This run uses the IHP SG13G2 PDK with a modified .lib file. The gates' delay, capacitance and power values were changed, so the results differ from those of the original IHP SG13G2. The other PDK files (.lef, .gds, wire RC) are unchanged.

`src/rtl/spw_link_fsm_if.sv`:
```
// Link-interface signal bundle: controls and receiver event pulses going into the
// link FSM, and receiver reset / transmitter mode / status coming out of it.
interface spw_link_fsm_if;
    // Control levels
    logic       link_start;
    logic       link_disable;
    logic       auto_start;

    // Receiver and flow-control event pulses (already in the pclk domain)
    logic       rx_got_null;
    logic       rx_got_fct;
    logic       rx_got_nchar;
    logic       rx_got_time_code;
    logic       rx_error;
    logic       rx_disconnect;
    logic       credit_error;

    // FSM results
    logic       rx_resetn_o;
    logic [1:0] tx_mode;
    logic       link_up;
    logic [2:0] fsm_state;
    logic [7:0] err_count;

    // Side that drives controls/events and observes status
    modport master (
        output link_start, link_disable, auto_start,
        output rx_got_null, rx_got_fct, rx_got_nchar, rx_got_time_code,
        output rx_error, rx_disconnect, credit_error,
        input  rx_resetn_o, tx_mode, link_up, fsm_state, err_count
    );

    // The link FSM itself
    modport slave (
        input  link_start, link_disable, auto_start,
        input  rx_got_null, rx_got_fct, rx_got_nchar, rx_got_time_code,
        input  rx_error, rx_disconnect, credit_error,
        output rx_resetn_o, tx_mode, link_up, fsm_state, err_count
    );
endinterface

```
`src/rtl/spw_link_fsm.sv`:
```
// SpaceWire link-interface state machine.
// Walks ErrorReset -> ErrorWait -> Ready -> Started -> Connecting -> Run, dropping
// back to ErrorReset on any error-class event. All outputs are registered and are
// decoded from the next state, so they switch on the same edge as fsm_state.
// TICKS_12U8 must be larger than TICKS_6U4.
module spw_link_fsm #(
    parameter int TICKS_6U4  = 64,
    parameter int TICKS_12U8 = 128
) (
    input  logic           pclk,
    input  logic           reset,
    spw_link_fsm_if.slave  lnk
);

    localparam int TW = $clog2(TICKS_12U8 + 1);

    typedef enum logic [2:0] {
        ERR_RST    = 3'd0,
        ERR_WAIT   = 3'd1,
        READY      = 3'd2,
        STARTED    = 3'd3,
        CONNECTING = 3'd4,
        RUN        = 3'd5
    } state_t;

    state_t        state_q, state_d;
    logic [TW-1:0] timer_q, timer_d;
    logic          got_null_q, got_null_d;
    logic          rx_resetn_q, rx_resetn_d;
    logic [1:0]    tx_mode_q, tx_mode_d;
    logic          link_up_q, link_up_d;
    logic [7:0]    err_count_q, err_count_d;

    logic t6_exp;
    logic t12_exp;
    logic fail;
    logic link_enabled;
    logic rx_class_err;

    assign t6_exp       = (timer_q == TW'(TICKS_6U4 - 1));
    assign t12_exp      = (timer_q == TW'(TICKS_12U8 - 1));
    assign fail         = lnk.rx_error | lnk.rx_disconnect;
    // Any character other than NULL is illegal before the link is running
    assign rx_class_err = fail | lnk.rx_got_fct | lnk.rx_got_nchar | lnk.rx_got_time_code;
    assign link_enabled = !lnk.link_disable &
                          (lnk.link_start | (lnk.auto_start & got_null_q));

    // Next-state selection; error-class events are tested before advances/timeouts
    always_comb begin
        state_d = state_q;
        case (state_q)
            ERR_RST: begin
                if (t6_exp) state_d = ERR_WAIT;
            end
            ERR_WAIT: begin
                if (rx_class_err)  state_d = ERR_RST;
                else if (t12_exp)  state_d = READY;
            end
            READY: begin
                if (rx_class_err)       state_d = ERR_RST;
                else if (link_enabled)  state_d = STARTED;
            end
            STARTED: begin
                if (rx_class_err)                          state_d = ERR_RST;
                else if (got_null_q | lnk.rx_got_null)     state_d = CONNECTING;
                else if (t12_exp)                          state_d = ERR_RST;
            end
            CONNECTING: begin
                if (fail | lnk.rx_got_nchar | lnk.rx_got_time_code) state_d = ERR_RST;
                else if (lnk.rx_got_fct)                            state_d = RUN;
                else if (t12_exp)                                   state_d = ERR_RST;
            end
            RUN: begin
                if (fail | lnk.credit_error | lnk.link_disable) state_d = ERR_RST;
            end
            default: state_d = ERR_RST;
        endcase
    end

    // Timer, NULL-seen flag and error counter updates
    always_comb begin
        timer_d     = (state_d != state_q) ? '0 : timer_q + 1'b1;
        got_null_d  = (state_q == ERR_RST) ? 1'b0 : (got_null_q | lnk.rx_got_null);
        err_count_d = err_count_q;
        // Only real error entries count; recovery from a corrupt state code does not
        if ((state_d == ERR_RST) && (state_q inside {ERR_WAIT, READY, STARTED, CONNECTING, RUN})
            && (err_count_q != 8'hFF)) begin
            err_count_d = err_count_q + 8'd1;
        end
    end

    // Output decode from the next state so outputs track fsm_state edge-for-edge
    always_comb begin
        rx_resetn_d = 1'b1;
        tx_mode_d   = 2'd0;
        link_up_d   = 1'b0;
        case (state_d)
            ERR_RST:    rx_resetn_d = 1'b0;
            STARTED:    tx_mode_d   = 2'd1;
            CONNECTING: tx_mode_d   = 2'd2;
            RUN: begin
                tx_mode_d = 2'd3;
                link_up_d = 1'b1;
            end
            default: ;
        endcase
    end

    // State and output registers
    always_ff @(posedge pclk or posedge reset) begin
        if (reset) begin
            state_q     <= ERR_RST;
            timer_q     <= '0;
            got_null_q  <= 1'b0;
            rx_resetn_q <= 1'b0;
            tx_mode_q   <= 2'd0;
            link_up_q   <= 1'b0;
            err_count_q <= 8'd0;
        end else begin
            state_q     <= state_d;
            timer_q     <= timer_d;
            got_null_q  <= got_null_d;
            rx_resetn_q <= rx_resetn_d;
            tx_mode_q   <= tx_mode_d;
            link_up_q   <= link_up_d;
            err_count_q <= err_count_d;
        end
    end

    assign lnk.rx_resetn_o = rx_resetn_q;
    assign lnk.tx_mode     = tx_mode_q;
    assign lnk.link_up     = link_up_q;
    assign lnk.fsm_state   = state_q;
    assign lnk.err_count   = err_count_q;

endmodule

```
`src/flat_wrapper.sv`:
```
// flat-port wrapper written by rule: the top's interface ports become plain ports
module spw_link_fsm_flat 
#(
    parameter int TICKS_6U4  = 64,
    parameter int TICKS_12U8 = 128
)
  (pclk, reset, lnk_link_start, lnk_link_disable, lnk_auto_start, lnk_rx_got_null, lnk_rx_got_fct, lnk_rx_got_nchar, lnk_rx_got_time_code, lnk_rx_error, lnk_rx_disconnect, lnk_credit_error, lnk_rx_resetn_o, lnk_tx_mode, lnk_link_up, lnk_fsm_state, lnk_err_count);
  spw_link_fsm_if lnk_i ();
  input  logic pclk;
  input  logic reset;
  input wire logic [$bits(lnk_i.link_start)-1:0] lnk_link_start;
  input wire logic [$bits(lnk_i.link_disable)-1:0] lnk_link_disable;
  input wire logic [$bits(lnk_i.auto_start)-1:0] lnk_auto_start;
  input wire logic [$bits(lnk_i.rx_got_null)-1:0] lnk_rx_got_null;
  input wire logic [$bits(lnk_i.rx_got_fct)-1:0] lnk_rx_got_fct;
  input wire logic [$bits(lnk_i.rx_got_nchar)-1:0] lnk_rx_got_nchar;
  input wire logic [$bits(lnk_i.rx_got_time_code)-1:0] lnk_rx_got_time_code;
  input wire logic [$bits(lnk_i.rx_error)-1:0] lnk_rx_error;
  input wire logic [$bits(lnk_i.rx_disconnect)-1:0] lnk_rx_disconnect;
  input wire logic [$bits(lnk_i.credit_error)-1:0] lnk_credit_error;
  output wire logic [$bits(lnk_i.rx_resetn_o)-1:0] lnk_rx_resetn_o;
  output wire logic [$bits(lnk_i.tx_mode)-1:0] lnk_tx_mode;
  output wire logic [$bits(lnk_i.link_up)-1:0] lnk_link_up;
  output wire logic [$bits(lnk_i.fsm_state)-1:0] lnk_fsm_state;
  output wire logic [$bits(lnk_i.err_count)-1:0] lnk_err_count;
  assign lnk_i.link_start = lnk_link_start;
  assign lnk_i.link_disable = lnk_link_disable;
  assign lnk_i.auto_start = lnk_auto_start;
  assign lnk_i.rx_got_null = lnk_rx_got_null;
  assign lnk_i.rx_got_fct = lnk_rx_got_fct;
  assign lnk_i.rx_got_nchar = lnk_rx_got_nchar;
  assign lnk_i.rx_got_time_code = lnk_rx_got_time_code;
  assign lnk_i.rx_error = lnk_rx_error;
  assign lnk_i.rx_disconnect = lnk_rx_disconnect;
  assign lnk_i.credit_error = lnk_credit_error;
  assign lnk_rx_resetn_o = lnk_i.rx_resetn_o;
  assign lnk_tx_mode = lnk_i.tx_mode;
  assign lnk_link_up = lnk_i.link_up;
  assign lnk_fsm_state = lnk_i.fsm_state;
  assign lnk_err_count = lnk_i.err_count;
  spw_link_fsm #(.TICKS_6U4(TICKS_6U4), .TICKS_12U8(TICKS_12U8)) u_core (.pclk(pclk), .reset(reset), .lnk(lnk_i));
endmodule
```
`config.mk`:
```
export PLATFORM = ihp-sg13g2
export DESIGN_NAME = spw_link_fsm_flat
export DESIGN_NICKNAME = d
export VERILOG_FILES = /design/src/rtl/spw_link_fsm_if.sv /design/src/rtl/spw_link_fsm.sv /design/src/flat_wrapper.sv
export SDC_FILE = /design/constraint.sdc
export NUM_CORES = 1
export LEC_CHECK = 0
export BUFFER_PORTS_ARGS = -buffer_cell sg13g2_buf_2
export CAP_MARGIN = 40
export CORE_ASPECT_RATIO = 1.2
export CORE_MARGIN = 25
export CORE_UTILIZATION = 45
export DETAILED_ROUTE_END_ITERATION = 8
export LIB_FILES = /design/modified/sg13g2_stdcell_typ_1p20V_25C.lib
export PLACE_DENSITY = 0.74
export SYNTH_ARGS = -nofsm -noshare
export SYNTH_HDL_FRONTEND = slang
export SYNTH_SLANG_ARGS = --single-unit
```
`constraint.sdc`:
```
create_clock -name pclk -period 1.3 [get_ports pclk]
set_clock_uncertainty 0.15 [all_clocks]
set_input_delay 0.26 -clock pclk [delete_from_list [all_inputs] [get_ports pclk]]
set_output_delay 0.26 -clock pclk [all_outputs]
set_load 0.02 [all_outputs]
```
`ihp-sg13g2_excerpts/config.mk`:
```
# Some lines of ihp-sg13g2/config.mk
# A value set with ?= is a default, which the design's own settings replace.
export DONT_USE_CELLS += \
sg13g2_lgcp_1 \
sg13g2_sighold \
sg13g2_slgcp_1 \
sg13g2_dfrbp_2
export IO_PLACER_V ?= Metal2
export IO_PLACER_H ?= Metal3
export MIN_ROUTING_LAYER    ?= Metal2
export MAX_ROUTING_LAYER    ?= Metal5
```
`ihp-sg13g2_excerpts/tech.lef`:
```
# Some lines of ihp-sg13g2/lef/sg13g2_tech.lef
LAYER Metal2
  TYPE ROUTING ;
  DIRECTION VERTICAL ;
  PITCH 0.48 ;
  WIDTH 0.20 ;
END Metal2
LAYER Metal3
  TYPE ROUTING ;
  DIRECTION HORIZONTAL ;
  PITCH 0.42 ;
  WIDTH 0.20 ;
END Metal3
LAYER Metal4
  TYPE ROUTING ;
  DIRECTION VERTICAL ;
  PITCH 0.48 ;
  WIDTH 0.20 ;
END Metal4
LAYER Metal5
  TYPE ROUTING ;
  DIRECTION HORIZONTAL ;
  PITCH 0.42 ;
  WIDTH 0.20 ;
END Metal5
# Some lines of ihp-sg13g2/lef/sg13g2_stdcell.lef
SITE CoreSite
  CLASS CORE ;
  SIZE 0.48 BY 3.78 ;
END CoreSite
```
`ihp-sg13g2_excerpts/setRC.tcl`:
```
# Some lines of ihp-sg13g2/setRC.tcl
# Resistance in kohm and capacitance in pF, per um of wire. Final timing uses extracted values instead.
set_layer_rc -layer Metal2 -resistance 2.53519E-03 -capacitance 1.69121E-04
set_layer_rc -layer Metal3 -resistance 1.54329E-03 -capacitance 1.82832E-04
set_layer_rc -layer Metal4 -resistance 6.31424E-04 -capacitance 1.66454E-04
set_layer_rc -layer Metal5 -resistance 6.84051E-04 -capacitance 8.57431E-05
set_wire_rc -signal -resistance 2.07259E-03 -capacitance 1.73072E-04
set_wire_rc -clock -resistance 2.48603E-03 -capacitance 1.44812E-04
```
`ihp-sg13g2_excerpts/modified/cells.lib`:
```
/* modified .lib (not the original values) */
/* Excerpt of the modified library that the flow read. Cells: for some kinds of gate, the type with
   the most instances after synthesis of the first run. Some cells of the worst setup path after
   synthesis of the first run are included. Delay tables are given for some arcs of that path, cut
   to the rows and columns near its slews and loads. Of an arc's conditions, only those that set its
   delay on the path are kept. Further tables are examples, with their first few index points only.
   Other cells, attributes and tables are omitted. */
/* /design/modified/sg13g2_stdcell_typ_1p20V_25C.lib (modified) */
library (sg13g2_stdcell_typ_1p20V_25C) {
  delay_model : table_lookup;
  capacitive_load_unit (1,pf);
  leakage_power_unit : "1pW";
  time_unit : "1ns";
  voltage_unit : "1V";
  nom_voltage : 1.2;
  power_lut_template (POWER_7x7ds1) {
    variable_1 : input_transition_time;
    variable_2 : total_output_net_capacitance;
  }
  lu_table_template (TIMING_DELAY_7x7ds1) {
    variable_1 : input_net_transition;
    variable_2 : total_output_net_capacitance;
  }
  power_lut_template (passive_POWER_7x1ds1) {
    variable_1 : input_transition_time;
  }
  cell (sg13g2_a21oi_1) {
    area : 9.072;
    cell_leakage_power : 206.059;
    pin (Y) {
      direction : "output";
      function : "!((A1*A2)+B1)";
    }
    pin (A1) {
      direction : "input";
      capacitance : 0.00322489;
      rise_capacitance : 0.00319493;
      fall_capacitance : 0.00325485;
    }
    pin (A2) {
      direction : "input";
      capacitance : 0.00326295;
      rise_capacitance : 0.00331253;
      fall_capacitance : 0.00321338;
    }
    pin (B1) {
      direction : "input";
      capacitance : 0.00307977;
      rise_capacitance : 0.00315522;
      fall_capacitance : 0.00300434;
    }
  }
  cell (sg13g2_a21oi_2) {
    area : 14.5152;
    pin (Y) {
      direction : "output";
      function : "!((A1*A2)+B1)";
      timing () {
        related_pin : "B1";
        timing_sense : negative_unate;
        timing_type : combinational;
        when : "(A1 * !A2)";
        cell_fall (TIMING_DELAY_7x7ds1) {
          index_1 ("0.0966, 0.174, 0.3294");
          index_2 ("0.001, 0.0468");
          values ( \
            "0.0426194, 0.129587", \
            "0.0537774, 0.166733", \
            "0.0672645, 0.222289" \
          );
        }
      }
    }
    pin (A1) {
      direction : "input";
      capacitance : 0.00621995;
      rise_capacitance : 0.00616118;
      fall_capacitance : 0.00627872;
    }
    pin (A2) {
      direction : "input";
      capacitance : 0.0065059;
      rise_capacitance : 0.00660336;
      fall_capacitance : 0.00640844;
    }
    pin (B1) {
      direction : "input";
      capacitance : 0.00603492;
      rise_capacitance : 0.00618637;
      fall_capacitance : 0.00588346;
    }
  }
  cell (sg13g2_and2_1) {
    area : 9.072;
    cell_leakage_power : 169.26;
    pin (X) {
      direction : "output";
      function : "(A*B)";
      timing () {
        related_pin : "A";
        timing_sense : positive_unate;
        timing_type : combinational;
        cell_rise (TIMING_DELAY_7x7ds1) {
          index_1 ("0.0186, 0.0966");
          index_2 ("0.001, 0.0234, 0.039");
          values ( \
            "0.0643086, 0.13103, 0.173421", \
            "0.0955326, 0.163198, 0.205516" \
          );
        }
      }
    }
    pin (A) {
      direction : "input";
      capacitance : 0.00277139;
      rise_capacitance : 0.00277336;
      fall_capacitance : 0.00276941;
    }
    pin (B) {
      direction : "input";
      capacitance : 0.00276437;
      rise_capacitance : 0.00282256;
      fall_capacitance : 0.00270619;
    }
  }
  cell (sg13g2_buf_8) {
    area : 23.5872;
    cell_leakage_power : 838.155;
    pin (X) {
      direction : "output";
      function : "A";
      timing () {
        related_pin : "A";
        timing_sense : positive_unate;
        timing_type : combinational;
        cell_rise (TIMING_DELAY_7x7ds1) {
          index_1 ("0.0186, 0.0966, 0.174");
          index_2 ("0.001, 0.1872");
          values ( \
            "0.0636923, 0.146731", \
            "0.106793, 0.191172", \
            "0.134835, 0.221452" \
          );
        }
      }
    }
    pin (A) {
      direction : "input";
      capacitance : 0.00916538;
      rise_capacitance : 0.00931847;
      fall_capacitance : 0.00901231;
    }
  }
  cell (sg13g2_dfrbpq_1) {
    area : 48.9888;
    cell_leakage_power : 495.201;
    pin (Q) {
      direction : "output";
      function : "IQ";
      timing () {
        related_pin : "CLK";
        timing_sense : non_unate;
        timing_type : rising_edge;
        cell_rise (TIMING_DELAY_7x7ds1) {
          index_1 ("0.0186, 0.0966");
          index_2 ("0.001, 0.0234");
          values ( \
            "0.107855, 0.152874", \
            "0.133779, 0.179194" \
          );
        }
      }
    }
    pin (CLK) {
      direction : "input";
      capacitance : 0.00218805;
      rise_capacitance : 0.00234579;
      fall_capacitance : 0.00200402;
      internal_power () {
        rise_power (passive_POWER_7x1ds1) {
          index_1 ("0.0186, 0.0966");
          values ( \
            "0.0113782, 0.0109803" \
          );
        }
      }
    }
    pin (D) {
      direction : "input";
      capacitance : 0.0011215;
      rise_capacitance : 0.00111353;
      fall_capacitance : 0.00112948;
    }
    pin (RESET_B) {
      direction : "input";
      capacitance : 0.00401846;
      rise_capacitance : 0.00402631;
      fall_capacitance : 0.00401192;
    }
    ff (IQ,IQN) {
      clear : "RESET_B'";
      clocked_on : "CLK";
      next_state : "D";
    }
  }
  cell (sg13g2_inv_1) {
    area : 5.4432;
    cell_leakage_power : 78.124;
    pin (Y) {
      direction : "output";
      function : "!(A)";
      timing () {
        related_pin : "A";
        timing_sense : negative_unate;
        timing_type : combinational;
        cell_rise (TIMING_DELAY_7x7ds1) {
          index_1 ("0.0186, 0.0966");
          index_2 ("0.001, 0.0234");
          values ( \
            "0.0178913, 0.0738603", \
            "0.0346551, 0.11082" \
          );
        }
      }
    }
    pin (A) {
      direction : "input";
      capacitance : 0.00255203;
      rise_capacitance : 0.00259809;
      fall_capacitance : 0.00250598;
    }
  }
  cell (sg13g2_nand3_1) {
    area : 9.072;
    cell_leakage_power : 102.006;
    pin (Y) {
      direction : "output";
      function : "!(A*B*C)";
      timing () {
        related_pin : "C";
        timing_sense : negative_unate;
        timing_type : combinational;
        cell_fall (TIMING_DELAY_7x7ds1) {
          index_1 ("0.0186, 0.0966, 0.174");
          index_2 ("0.001, 0.0234");
          values ( \
            "0.052579, 0.177112", \
            "0.0762615, 0.205862", \
            "0.0918979, 0.230168" \
          );
        }
      }
    }
    pin (A) {
      direction : "input";
      capacitance : 0.00276458;
      rise_capacitance : 0.00279911;
      fall_capacitance : 0.00273005;
    }
    pin (B) {
      direction : "input";
      capacitance : 0.00288911;
      rise_capacitance : 0.00299031;
      fall_capacitance : 0.00278791;
    }
    pin (C) {
      direction : "input";
      capacitance : 0.00286;
      rise_capacitance : 0.00297624;
      fall_capacitance : 0.00274377;
    }
  }
  cell (sg13g2_nor3_2) {
    area : 16.3296;
    pin (Y) {
      direction : "output";
      function : "!(A+B+C)";
      timing () {
        related_pin : "A";
        timing_sense : negative_unate;
        timing_type : combinational;
        cell_rise (TIMING_DELAY_7x7ds1) {
          index_1 ("0.0186, 0.0966");
          index_2 ("0.001, 0.0468");
          values ( \
            "0.061442, 0.241571", \
            "0.0835036, 0.265646" \
          );
        }
      }
    }
    pin (A) {
      direction : "input";
      capacitance : 0.00524132;
      rise_capacitance : 0.00518146;
      fall_capacitance : 0.00530118;
    }
    pin (B) {
      direction : "input";
      capacitance : 0.00523414;
      rise_capacitance : 0.00523264;
      fall_capacitance : 0.00523563;
    }
    pin (C) {
      direction : "input";
      capacitance : 0.00507038;
      rise_capacitance : 0.00522627;
      fall_capacitance : 0.00491449;
    }
  }
  cell (sg13g2_nor4_1) {
    area : 10.8864;
    cell_leakage_power : 152.636;
    pin (Y) {
      direction : "output";
      function : "!(A+B+C+D)";
      timing () {
        related_pin : "A";
        timing_sense : negative_unate;
        timing_type : combinational;
        cell_rise (TIMING_DELAY_7x7ds1) {
          index_1 ("0.174, 0.3294");
          index_2 ("0.001, 0.0234");
          values ( \
            "0.139051, 0.376624", \
            "0.159298, 0.406699" \
          );
        }
      }
      internal_power () {
        related_pin : "D";
        rise_power (POWER_7x7ds1) {
          index_1 ("0.0186, 0.0966, 0.174");
          index_2 ("0.001, 0.0234, 0.039");
          values ( \
            "0.00375512, 0.00407491, 0.00406271", \
            "0.00357902, 0.00383395, 0.00386591", \
            "0.00368413, 0.00376239, 0.00379784" \
          );
        }
      }
    }
    pin (A) {
      direction : "input";
      capacitance : 0.00271794;
      rise_capacitance : 0.00268668;
      fall_capacitance : 0.00274919;
    }
    pin (B) {
      direction : "input";
      capacitance : 0.00273273;
      rise_capacitance : 0.00272442;
      fall_capacitance : 0.00274103;
    }
    pin (C) {
      direction : "input";
      capacitance : 0.00270482;
      rise_capacitance : 0.00271741;
      fall_capacitance : 0.00269222;
    }
    pin (D) {
      direction : "input";
      capacitance : 0.00257766;
      rise_capacitance : 0.00266126;
      fall_capacitance : 0.00249406;
    }
  }
  cell (sg13g2_nor4_2) {
    area : 21.7728;
    pin (Y) {
      direction : "output";
      function : "!(A+B+C+D)";
      timing () {
        related_pin : "C";
        timing_sense : negative_unate;
        timing_type : combinational;
        cell_rise (TIMING_DELAY_7x7ds1) {
          index_1 ("0.0966, 0.174, 0.3294");
          index_2 ("0.001, 0.0468, 0.078");
          values ( \
            "0.101345, 0.345514, 0.508314", \
            "0.11535, 0.366887, 0.529897", \
            "0.135438, 0.410195, 0.574736" \
          );
        }
      }
    }
    pin (A) {
      direction : "input";
      capacitance : 0.00524058;
      rise_capacitance : 0.00518004;
      fall_capacitance : 0.00530111;
    }
    pin (B) {
      direction : "input";
      capacitance : 0.00520262;
      rise_capacitance : 0.00518683;
      fall_capacitance : 0.00521839;
    }
    pin (C) {
      direction : "input";
      capacitance : 0.00516157;
      rise_capacitance : 0.00518714;
      fall_capacitance : 0.00513601;
    }
    pin (D) {
      direction : "input";
      capacitance : 0.00503591;
      rise_capacitance : 0.005204;
      fall_capacitance : 0.00486783;
    }
  }
  cell (sg13g2_o21ai_1) {
    area : 9.072;
    cell_leakage_power : 124.107;
    pin (Y) {
      direction : "output";
      function : "!((A1+A2)*B1)";
      timing () {
        related_pin : "A1";
        timing_sense : negative_unate;
        timing_type : combinational;
        cell_rise (TIMING_DELAY_7x7ds1) {
          index_1 ("0.0186, 0.0966");
          index_2 ("0.001, 0.0234, 0.039");
          values ( \
            "0.0735256, 0.24599, 0.364082", \
            "0.104883, 0.281635, 0.400039" \
          );
        }
      }
    }
    pin (A1) {
      direction : "input";
      capacitance : 0.00316926;
      rise_capacitance : 0.00325633;
      fall_capacitance : 0.00308218;
    }
    pin (A2) {
      direction : "input";
      capacitance : 0.00314016;
      rise_capacitance : 0.00331589;
      fall_capacitance : 0.00296444;
    }
    pin (B1) {
      direction : "input";
      capacitance : 0.00301705;
      rise_capacitance : 0.00310164;
      fall_capacitance : 0.00293246;
    }
  }
  cell (sg13g2_or2_1) {
    area : 9.072;
    cell_leakage_power : 98.8097;
    pin (X) {
      direction : "output";
      function : "(A+B)";
      timing () {
        related_pin : "A";
        timing_sense : positive_unate;
        timing_type : combinational;
        cell_rise (TIMING_DELAY_7x7ds1) {
          index_1 ("0.0186, 0.0966, 0.174");
          index_2 ("0.001, 0.0234");
          values ( \
            "0.0450934, 0.0978728", \
            "0.0748243, 0.128022", \
            "0.0939976, 0.147891" \
          );
        }
      }
    }
    pin (A) {
      direction : "input";
      capacitance : 0.00259219;
      rise_capacitance : 0.00258227;
      fall_capacitance : 0.0026021;
    }
    pin (B) {
      direction : "input";
      capacitance : 0.00241198;
      rise_capacitance : 0.00246641;
      fall_capacitance : 0.00235753;
    }
  }
  cell (sg13g2_xnor2_1) {
    area : 14.5152;
    cell_leakage_power : 301.889;
    pin (Y) {
      direction : "output";
      function : "!(A^B)";
      timing () {
        related_pin : "B";
        timing_sense : non_unate;
        timing_type : combinational;
        cell_fall (TIMING_DELAY_7x7ds1) {
          index_1 ("0.174, 0.3294");
          index_2 ("0.001, 0.0234");
          values ( \
            "0.101654, 0.249712", \
            "0.126516, 0.312355" \
          );
        }
      }
      internal_power () {
        related_pin : "B";
        rise_power (POWER_7x7ds1) {
          index_1 ("0.0186, 0.0966, 0.174");
          index_2 ("0.001, 0.0234, 0.039");
          values ( \
            "0.0109774, 0.0109318, 0.0106828", \
            "0.0105121, 0.0107297, 0.0106768", \
            "0.0105198, 0.0107489, 0.010673" \
          );
        }
      }
    }
    pin (A) {
      direction : "input";
      capacitance : 0.0047223;
      rise_capacitance : 0.00475018;
      fall_capacitance : 0.00469442;
    }
    pin (B) {
      direction : "input";
      capacitance : 0.00427418;
      rise_capacitance : 0.00429207;
      fall_capacitance : 0.00425629;
    }
  }
}
```
(results with the modified .lib)
[Word-level counts from Yosys, hierarchy flattened]
Cells that the tools add are included.
Word-level totals
  output and inout port bits: 15
  bits of input ports: 12
  flip-flop bits (word level): 24
  word-level logic and storage cells: 56
Cells by class
  equal/unequal tests: 12
  reduce and logical (&&, ||, !) cells: 6
  $add $sub $neg: 2
  mux-type cells: 17
  bitwise logic cells: 12
Operators with widths (number)
  $mux W3: 11
  $pmux W3 S6: 1
  $add A8 B1 Y8 const B: 2
  $eq A3 B3 Y1 const B: 4
  $or A1 B1 Y1: 10
  $eq A3 B2 Y1 const B: 3
  $eq A8 B6 Y1 const B: 1
  $eq A8 B7 Y1 const B: 1
  $mux W8: 1
  $ne A8 B8 Y1 const B: 1
  $logic_not A3 Y1: 2
  $pmux W2 S3: 1
  $reduce_bool A5 Y1: 1
  $eq A3 B1 Y1 const B: 1
  $mux W1: 3
  $ne A3 B3 Y1: 1
  $and A1 B1 Y1: 2
  $logic_and A1 B1 Y1: 2
  $logic_not A1 Y1: 1

[Logic depth before layout (Yosys ltp)]
Gate-level depths: netlist of the first run.
  word-level depth: 9
  depth in mapped cells: 7
  depth with buffers taken out: 6

[Least setup slack after synthesis of the first run]
OpenSTA, ideal clock, no wires.
  path kind: register to register
  start: reg u_core.timer_q[0]
  end: reg u_core.timer_q[6]
  data required time: 1.055 ns
  setup slack: -0.090 ns
  data arrival time: 1.145 ns
  cell stages (with the launch flop): 7
  period minus slack after synthesis: 1.390 ns
  buffers on the path: 0
  setup time: 0.095 ns
  cells stage by stage: dfrbpq_1 -> nand3_1 -> nor4_2 -> a21oi_2 -> nor3_2 -> xnor2_1 -> nor4_1
On the way
  longest elaborated chain between the ends: 7
  elaborated cells between the ends (all ways): 14
  those cells by class: add/sub: 1; eq/ne: 3; mux: 10
RTL lines
  from (decl): RTL line spw_link_fsm.sv:27  | logic [TW-1:0] timer_q, timer_d;
  from (signal assigned): RTL line spw_link_fsm.sv:121  | timer_q <= timer_d;
  $eq A8 B7 Y1: RTL line spw_link_fsm.sv:41  | assign t12_exp = (timer_q == TW'(TICKS_12U8 - 1));
  $mux W3: RTL line spw_link_fsm.sv:66, spw_link_fsm.sv:71
  $mux W3, on equally long branches: RTL line spw_link_fsm.sv:70, spw_link_fsm.sv:65
  $mux W3, on equally long branches: RTL line spw_link_fsm.sv:69, spw_link_fsm.sv:64
  $pmux W3 S6: RTL line spw_link_fsm.sv:51  | case (state_q)
  $ne A3 B3 Y1: RTL line spw_link_fsm.sv:82  | timer_d = (state_d != state_q) ? '0 : timer_q + 1'b1;
  $mux W8 (*): RTL line spw_link_fsm.sv:82
  via u_core.timer_d[6]: RTL line spw_link_fsm.sv:27
The timed path passes the listed nets; every way through them passes the cells marked *.
A chain may end at the register's enable or synchronous reset.

[Worst setup path after layout of the first run]
  start: reg u_core.timer_q[0]
  end: reg u_core.err_count_q[6] (netlist: u_core.lnk.err_count[6])
On the way
  longest elaborated chain between the ends: 8
  elaborated cells between the ends (all ways): 14
  those cells by class: eq/ne: 2; mux: 9; reduce/logical: 3
RTL lines
  $eq A8 B7 Y1: RTL line spw_link_fsm.sv:41
  $mux W3: RTL line spw_link_fsm.sv:66, spw_link_fsm.sv:71
  $mux W3, on equally long branches: RTL line spw_link_fsm.sv:70, spw_link_fsm.sv:65
  $mux W3, on equally long branches: RTL line spw_link_fsm.sv:69, spw_link_fsm.sv:64
  $pmux W3 S6 (*): RTL line spw_link_fsm.sv:51
  $logic_not A3 Y1 (*): RTL line spw_link_fsm.sv:86  | if ((state_d == ERR_RST) && (state_q inside {ERR_WAIT, READY, STARTED, CONNECTING, RUN})
  $logic_and A1 B1 Y1 (*): RTL line spw_link_fsm.sv:86
  $logic_and A1 B1 Y1 (*): RTL line spw_link_fsm.sv:87  | && (err_count_q != 8'hFF)) begin
  to (signal assigned): RTL line spw_link_fsm.sv:126  | err_count_q <= err_count_d;
  to (decl): RTL line spw_link_fsm.sv:32  | logic [7:0] err_count_q, err_count_d;
Every way passes the cells marked *; elsewhere a longest branch is shown, timed or not.

[The excerpt's cells in the synthesized netlist of the first run]
Cells by type
  dfrbpq_1: number 23, area of all instances 1126.7 um^2
  xnor2_1: number 12, area of all instances 174.2 um^2
  nor4_1: number 9, area of all instances 98.0 um^2
  nand3_1: number 8, area of all instances 72.6 um^2
  and2_1: number 6, area of all instances 54.4 um^2
  inv_1: number 6, area of all instances 32.7 um^2
  o21ai_1: number 5, area of all instances 45.4 um^2
  nor4_2: number 3, area of all instances 65.3 um^2
  a21oi_1: number 3, area of all instances 27.2 um^2
  a21oi_2: number 2, area of all instances 29.0 um^2
  or2_1: number 2, area of all instances 18.1 um^2
  buf_8: number 1, area of all instances 23.6 um^2
  nor3_2: number 1, area of all instances 16.3 um^2
  types not in the excerpt (15): number 45, area of all instances 453.5 um^2
  total: number 126, area of all instances 2237.1 um^2

[Slew, load and delay along the worst setup path after synthesis of the first run]
OpenSTA, ideal clock, no wires.
Launch
  path kind: register to register
  launch clock arrival: 0.0000 ns
Arcs
  dfrbpq_1: arc CLK->Q, edge in and out rise->rise, slew at the input 0.0000 ns, fanout 5, load 0.0157 pF, cell delay 0.1312 ns
  nand3_1: arc C->Y, edge in and out rise->fall, slew at the input 0.0509 ns, fanout 4, load 0.0134 pF, cell delay 0.1324 ns
  nor4_2: arc C->Y, edge in and out fall->rise, slew at the input 0.1230 ns, fanout 7, load 0.0232 pF, cell delay 0.2256 ns
  a21oi_2: arc B1->Y, edge in and out rise->fall, slew at the input 0.2269 ns, fanout 1, load 0.0053 pF, cell delay 0.0703 ns
  nor3_2: arc A->Y, edge in and out fall->rise, slew at the input 0.0694 ns, fanout 10, load 0.0308 pF, cell delay 0.1939 ns
  xnor2_1: arc B->Y, edge in and out rise->fall, slew at the input 0.1984 ns, fanout 8, load 0.0220 pF, cell delay 0.2498 ns
  nor4_1: arc A->Y, edge in and out fall->rise, slew at the input 0.1860 ns, fanout 1, load 0.0011 pF, cell delay 0.1418 ns
At the end point
  data arrival time: 1.1452 ns
  data required time: 1.0547 ns
  setup slack: -0.0904 ns

(results with the modified .lib)
==> impl_metrics.ini, run 1 <==
[job]
max_cap_viol_count = 0

[yosys]
yosysUniqueCellTypes = 28
synth_comb_area_leader = simple AND/OR/NAND/NOR gates
synthCells = 126
ys_warn_count = 1
syn-num-nets = 138
seq_area_frac_synth = 0.504
synthMuxAreaShare = 0
synth-compound-area-share = 0.0738
synth_area_per_cell_sq_um = 17.8
yosys.area_share.simple = 0.297
synth-seq-cells = 23
synth_xor_area_frac = 0.0973
syn_area_sq_um = 2240
synth_flop_cell = dfrbpq_1

[timing]
worst_pin_slew_ns = 0.247
setup_ws_ns = -0.0511
period_share = 1.04
hold-worst-slack_ns = 0.0796
relSlewSlack = 0.902
timing.fmax_mhz = 740
rsz0062_at_grt = true
post-route-min-period_ns = 1.35
slew_violations = 0
hold_viol_final = 0
drv_fanout = 0
finalSetupViolCount = 12

[worst_setup_path]
crit_path_start_kind = register
worst-endpoint-arrival_ns = 1.34
cp.required_ns = 1.29
cp-end-kind = register
path_class = reg2reg
path_max_fanout = 8

[drt]
ant_nets = 0
wl_per_cell_microns = 24.9
drt_iter0_drc = 102
wl_metal3_microns = 1580
route.detailed.drc = 0
drtPass1Iterations = 4
vias = 1172
wl_metal2_microns = 3070
wl_metal4_microns = 219
totalWireLength_microns = 4880
viasPerCell = 5.98

[global_routing]
grt_max_degree = 9
grt_overflow = 0
grt_pass1_wl_microns = 7440
grt_usage = 0.0473
antenna_found_initial = 0
grt_pass1_vias = 1169

[placed_design]
placed_cell_area_sq_um = 2730
dp_hpwl_microns = 3740
io_buffers = 26
gp_congestion = 0.479
pre_cts_slack_ns = -0.199

[floorplan]
fp.dieH_microns = 127
num_tap_cells = 0
initial_utilization = 0.464
die_x_microns = 114
core-area_sq_um = 4830
num_io_pins = 27
die_area_sq_um = 14600
placementRows = 20

[clock_network]
cts_buffers = 5
clk_latency_ns = 0.22
cts_buffer_depth = 2
cts_tree = done
cts_hold_buffers = 0
cts_max_level = 2
clk_pin_slew_worst_paths_ns = 0.05
clkSinkCount = 23
clock-root-buffer = buf_4

[power_and_ir_drop]
powerDensity_nw_per_um2 = 731
p_leak_nw = 197
finalPower_w = 0.00216
vdd_drop_max_v = 0.0147

[cells_and_area]
fin_area_sq_um = 2960
antenna_cells = 0
drive_gt1_frac = 0.306
final_cell_mix = buf_1, buf_2, dfrbpq_1
fin_nets = 209
syn_to_final_growth_pct = 32.3
final_common_cell = buf_1

[min_path]
hp-class = reg2reg

[outcome]
failed_checks = setup timing
outcome = finished, violations left
registers in the layout, summed over array words and instances, names as in the netlist:
signal and cells:
u_core.got_null_q 1, u_core.lnk.err_count 8, u_core.lnk.fsm_state 3, u_core.lnk.link_up 1, u_core.lnk.rx_resetn_o 1, u_core.lnk.tx_mode 1
u_core.timer_q 8
power by group:
part	total [W]	internal [W]	switching [W]
clock network	0.000383	0.000251	0.000132
registers	0.00124	0.00119	0.0000521
logic	0.000535	0.000326	0.000209
total	0.00216	0.00177	0.000393
critical path, stage by stage (launching register included):
cell      delay [ns]
dfrbpq_2        0.13
nand3_1         0.12
nor4_2          0.20
o21ai_1         0.14
a21oi_2         0.20
nand4_1         0.17
xnor2_1         0.15
layer usage:
layer	GRT usage	vias up	part of all wire
Metal2	0.142	508	0.63
Metal5	0	-	0.0025
Metal4	0	5	0.045
Metal3	0.0571	47	0.32
Metal1	-	612	-
Yosys cell counts, drive strengths merged (3+ instances only):
cell type | n | share of area
dfrbpq | 23 | 0.50
nor4 | 12 | 0.073
xnor2 | 12 | 0.078
nor2 | 9 | 0.029
nand3 | 8 | 0.032
nand2 | 7 | 0.023
nand4 | 7 | 0.034
and2 | 6 | 0.024
inv | 6 | 0.015
a21oi | 5 | 0.025
o21ai | 5 | 0.020
nor3 | 4 | 0.019
and3 | 3 | 0.017
xor2 | 3 | 0.019
worst paths after layout:
kind                                                end  slack [ns]  cells past startpoint                    start
worst min-delay path            u_core.lnk.err_count[1]        0.08                      1  u_core.lnk.err_count[1]
worst max register to register  u_core.lnk.err_count[6]       -0.05                      6        u_core.timer_q[0]
max in group asynchronous         u_core.lnk.tx_mode[0]        0.56                      3                    reset
worst min register to register  u_core.lnk.err_count[1]        0.08                      1  u_core.lnk.err_count[1]
min in group asynchronous       u_core.lnk.fsm_state[2]        0.14                      2                    reset
worst max-delay path            u_core.lnk.err_count[6]       -0.05                      6        u_core.timer_q[0]
final cells by class:
| class | count | area, sq um |
|---|---|---|
| Sequential cell | 23 | 1130 |
| Multi-Input combinational cell | 95 | 1140 |
| Clock buffer | 6 | 79.8 |
| Timing Repair Buffer | 66 | 573 |
| Inverter | 6 | 32.7 |
| Fill cell | 259 | 1870 |
cells by family (layout without fill, tap and decap cells):
kind of cell / count (synthesis) / in the layout
and+or+nand+nor: 65 / 65
DFF: 23 / 23
AOI/OAI and AO/OA: 15 / 15
xor gates and xnor gates: 15 / 15
buffers and inverters: 8 / 78
metrics by stage:
step / setup TNS [ns] / util / instances
after floorplan: -0.489 / - / 126
after CTS: -0.0804 / 0.588 / 195
after detailed placement: -2.53 / 0.565 / 186
after global placement: -1.41 / 0.565 / 186
final: -0.203 / 0.613 / 196
after global routing: -1.41 / 0.613 / 196
timing repair:
item	4_1_cts	5_1_grt
endpoints found under the hold margin	0	0
resized for setup	4	14
setup buffers	3	2
setup endpoints to repair	9	17
pin swaps	7	18
(Power assumes the default switching activity.)
==> inputs of run 2 (changes only) <==
--- a/config.mk
+++ b/config.mk
@@ -10,6 +10,7 @@
 export CORE_ASPECT_RATIO = 1.2
 export CORE_MARGIN = 25
 export CORE_UTILIZATION = 45
+export CTS_BUF_LIST = sg13g2_buf_4 sg13g2_buf_8
 export DETAILED_ROUTE_END_ITERATION = 8
 export LIB_FILES = /design/modified/sg13g2_stdcell_typ_1p20V_25C.lib
 export PLACE_DENSITY = 0.74
(results with the modified .lib)
==> impl_metrics.ini, run 2 (same netlist as run 1, synthesis figures left out) <==
[outcome]
outcome = finished, violations left
failed_checks = setup timing

[worst_setup_path]
r2r_cells = 6
path_max_fanout = 8
cp.required_ns = 1.29
crit_path_start_kind = register
path_class = reg2reg
crit_start = u_core.timer_q[0]
reg2reg_from = u_core.timer_q[0]
cp-end-kind = register
worst-endpoint-arrival_ns = 1.34

[cells_and_area]
fin_area_sq_um = 2960
syn_to_final_growth_pct = 32.2
regArea_sq_um = 1130
final_cell_mix = buf_2, buf_1, dfrbpq_1
fillers = 258
fin_nets = 209
drive_gt1_frac = 0.306
antenna_cells = 0
multi_input_area_sq_um = 1140

[global_routing]
grt_max_degree = 9
grt_pass1_wl_microns = 7440
antenna_found_initial = 0
grt_usage = 0.0473
groute.layer.metal3.usage = 0.0571
grt_util_metal4 = 0
busiest_layer = Metal2
grtUsagemetal2 = 0.142
grt_overflow = 0
grt_pass1_vias = 1169

[timing]
post-route-min-period_ns = 1.36
worst_pin_slew_ns = 0.247
tns_ns = -0.295
rsz0062_at_grt = true
slew_violations = 0
hold-worst-slack_ns = 0.0796
hold_viol_final = 0
timing.fmax_mhz = 736
finalSetupViolCount = 15
drv_fanout = 0
relSlewSlack = 0.902
setup_ws_ns = -0.0595
period_share = 1.05

[clock_network]
clkSinkCount = 23
cts_buffers = 5
cts_tree = done
clk_pin_slew_worst_paths_ns = 0.05
clk_latency_ns = 0.22
cts_hold_buffers = 0
clock-root-buffer = buf_4
cts_buffer_depth = 2
cts_max_level = 2

[floorplan]
die_x_microns = 114
fp.dieH_microns = 127
num_tap_cells = 0
num_io_pins = 27
die_area_sq_um = 14600
core-area_sq_um = 4830
placementRows = 20
initial_utilization = 0.464

[min_path]
hp-class = reg2reg
whs_path_depth = 1
worstHoldStart = u_core.lnk.err_count[1]

[job]
max_cap_viol_count = 0

[drt]
wl_metal2_microns = 3060
drt_iter0_drc = 101
drtPass1Iterations = 4
wl_metal4_microns = 235
vias = 1167
route.detailed.drc = 0
viasPerCell = 5.95
wl_per_cell_microns = 25.0
ant_nets = 0
totalWireLength_microns = 4900
wl_metal3_microns = 1600

[power_and_ir_drop]
p_leak_nw = 198
vdd_drop_max_v = 0.0147
powerDensity_nw_per_um2 = 727

[placed_design]
io_buffers = 26
placed_cell_area_sq_um = 2730
gp_congestion = 0.479
pre_cts_slack_ns = -0.199
dp_hpwl_microns = 3740
## run 2: cell types whose count changed in the layout (fill, tap and decap cells not counted), sizes merged
cell,before,now
buf,72,71
inv,6,7
## run 2: critical path, stage by stage, from the launching register on
cell and delay [ns]:
dfrbpq_2 0.13, nand3_1 0.12, nor4_2 0.20, o21ai_1 0.14
a21oi_2 0.20, nand4_1 0.17, xnor2_1 0.15
## run 2: repair_timing
action                                  CTS  global route
setup buffers                             3             2
pin swaps                                 7            18
endpoints found under the setup margin    9            17
resized for setup                         4            14
## run 2: layout make-up
type,count,share of cell area
multi-input combinational,95,0.387
clock inverter,1,0.00184
sequential,23,0.382
inverter,6,0.0110
timing repair buffer,66,0.194
clock buffer,5,0.0245
## run 2: power breakdown
group / total (W) / internal (W) / switching [W]
combinational: 0.000534 / 0.000326 / 0.000209
clock: 0.000372 / 0.000239 / 0.000132
sequential: 0.00124 / 0.00119 / 0.0000525
total: 0.00215 / 0.00176 / 0.000393
## run 2: path summary, 6_finish.rpt
check	slack, ns	endpoint
worst min register to register	0.08	u_core.lnk.err_count[1]
max in group asynchronous	0.56	u_core.lnk.tx_mode[0]
worst max register to register	-0.06	u_core.lnk.err_count[6]
min in group asynchronous	0.14	u_core.lnk.fsm_state[2]
worst max-delay path	-0.06	u_core.lnk.err_count[6]
worst min-delay path	0.08	u_core.lnk.err_count[1]
## run 2: metal layers
| metal | share of wire | vias to the layer above |
|---|---|---|
| Metal5 | 0 | - |
| Metal4 | 0.048 | 2 |
| Metal3 | 0.33 | 46 |
| Metal2 | 0.62 | 506 |
| Metal1 | - | 613 |
## run 2: metrics by stage
step	power, W	std cells	utilization
2_1_floorplan	0.00151	126	-
3_3_place_gp	0.00168	186	0.565
3_5_place_dp	0.00171	186	0.565
4_1_cts	0.00209	195	0.588
5_1_grt	0.00224	196	0.613
6_report	0.00215	196	0.613
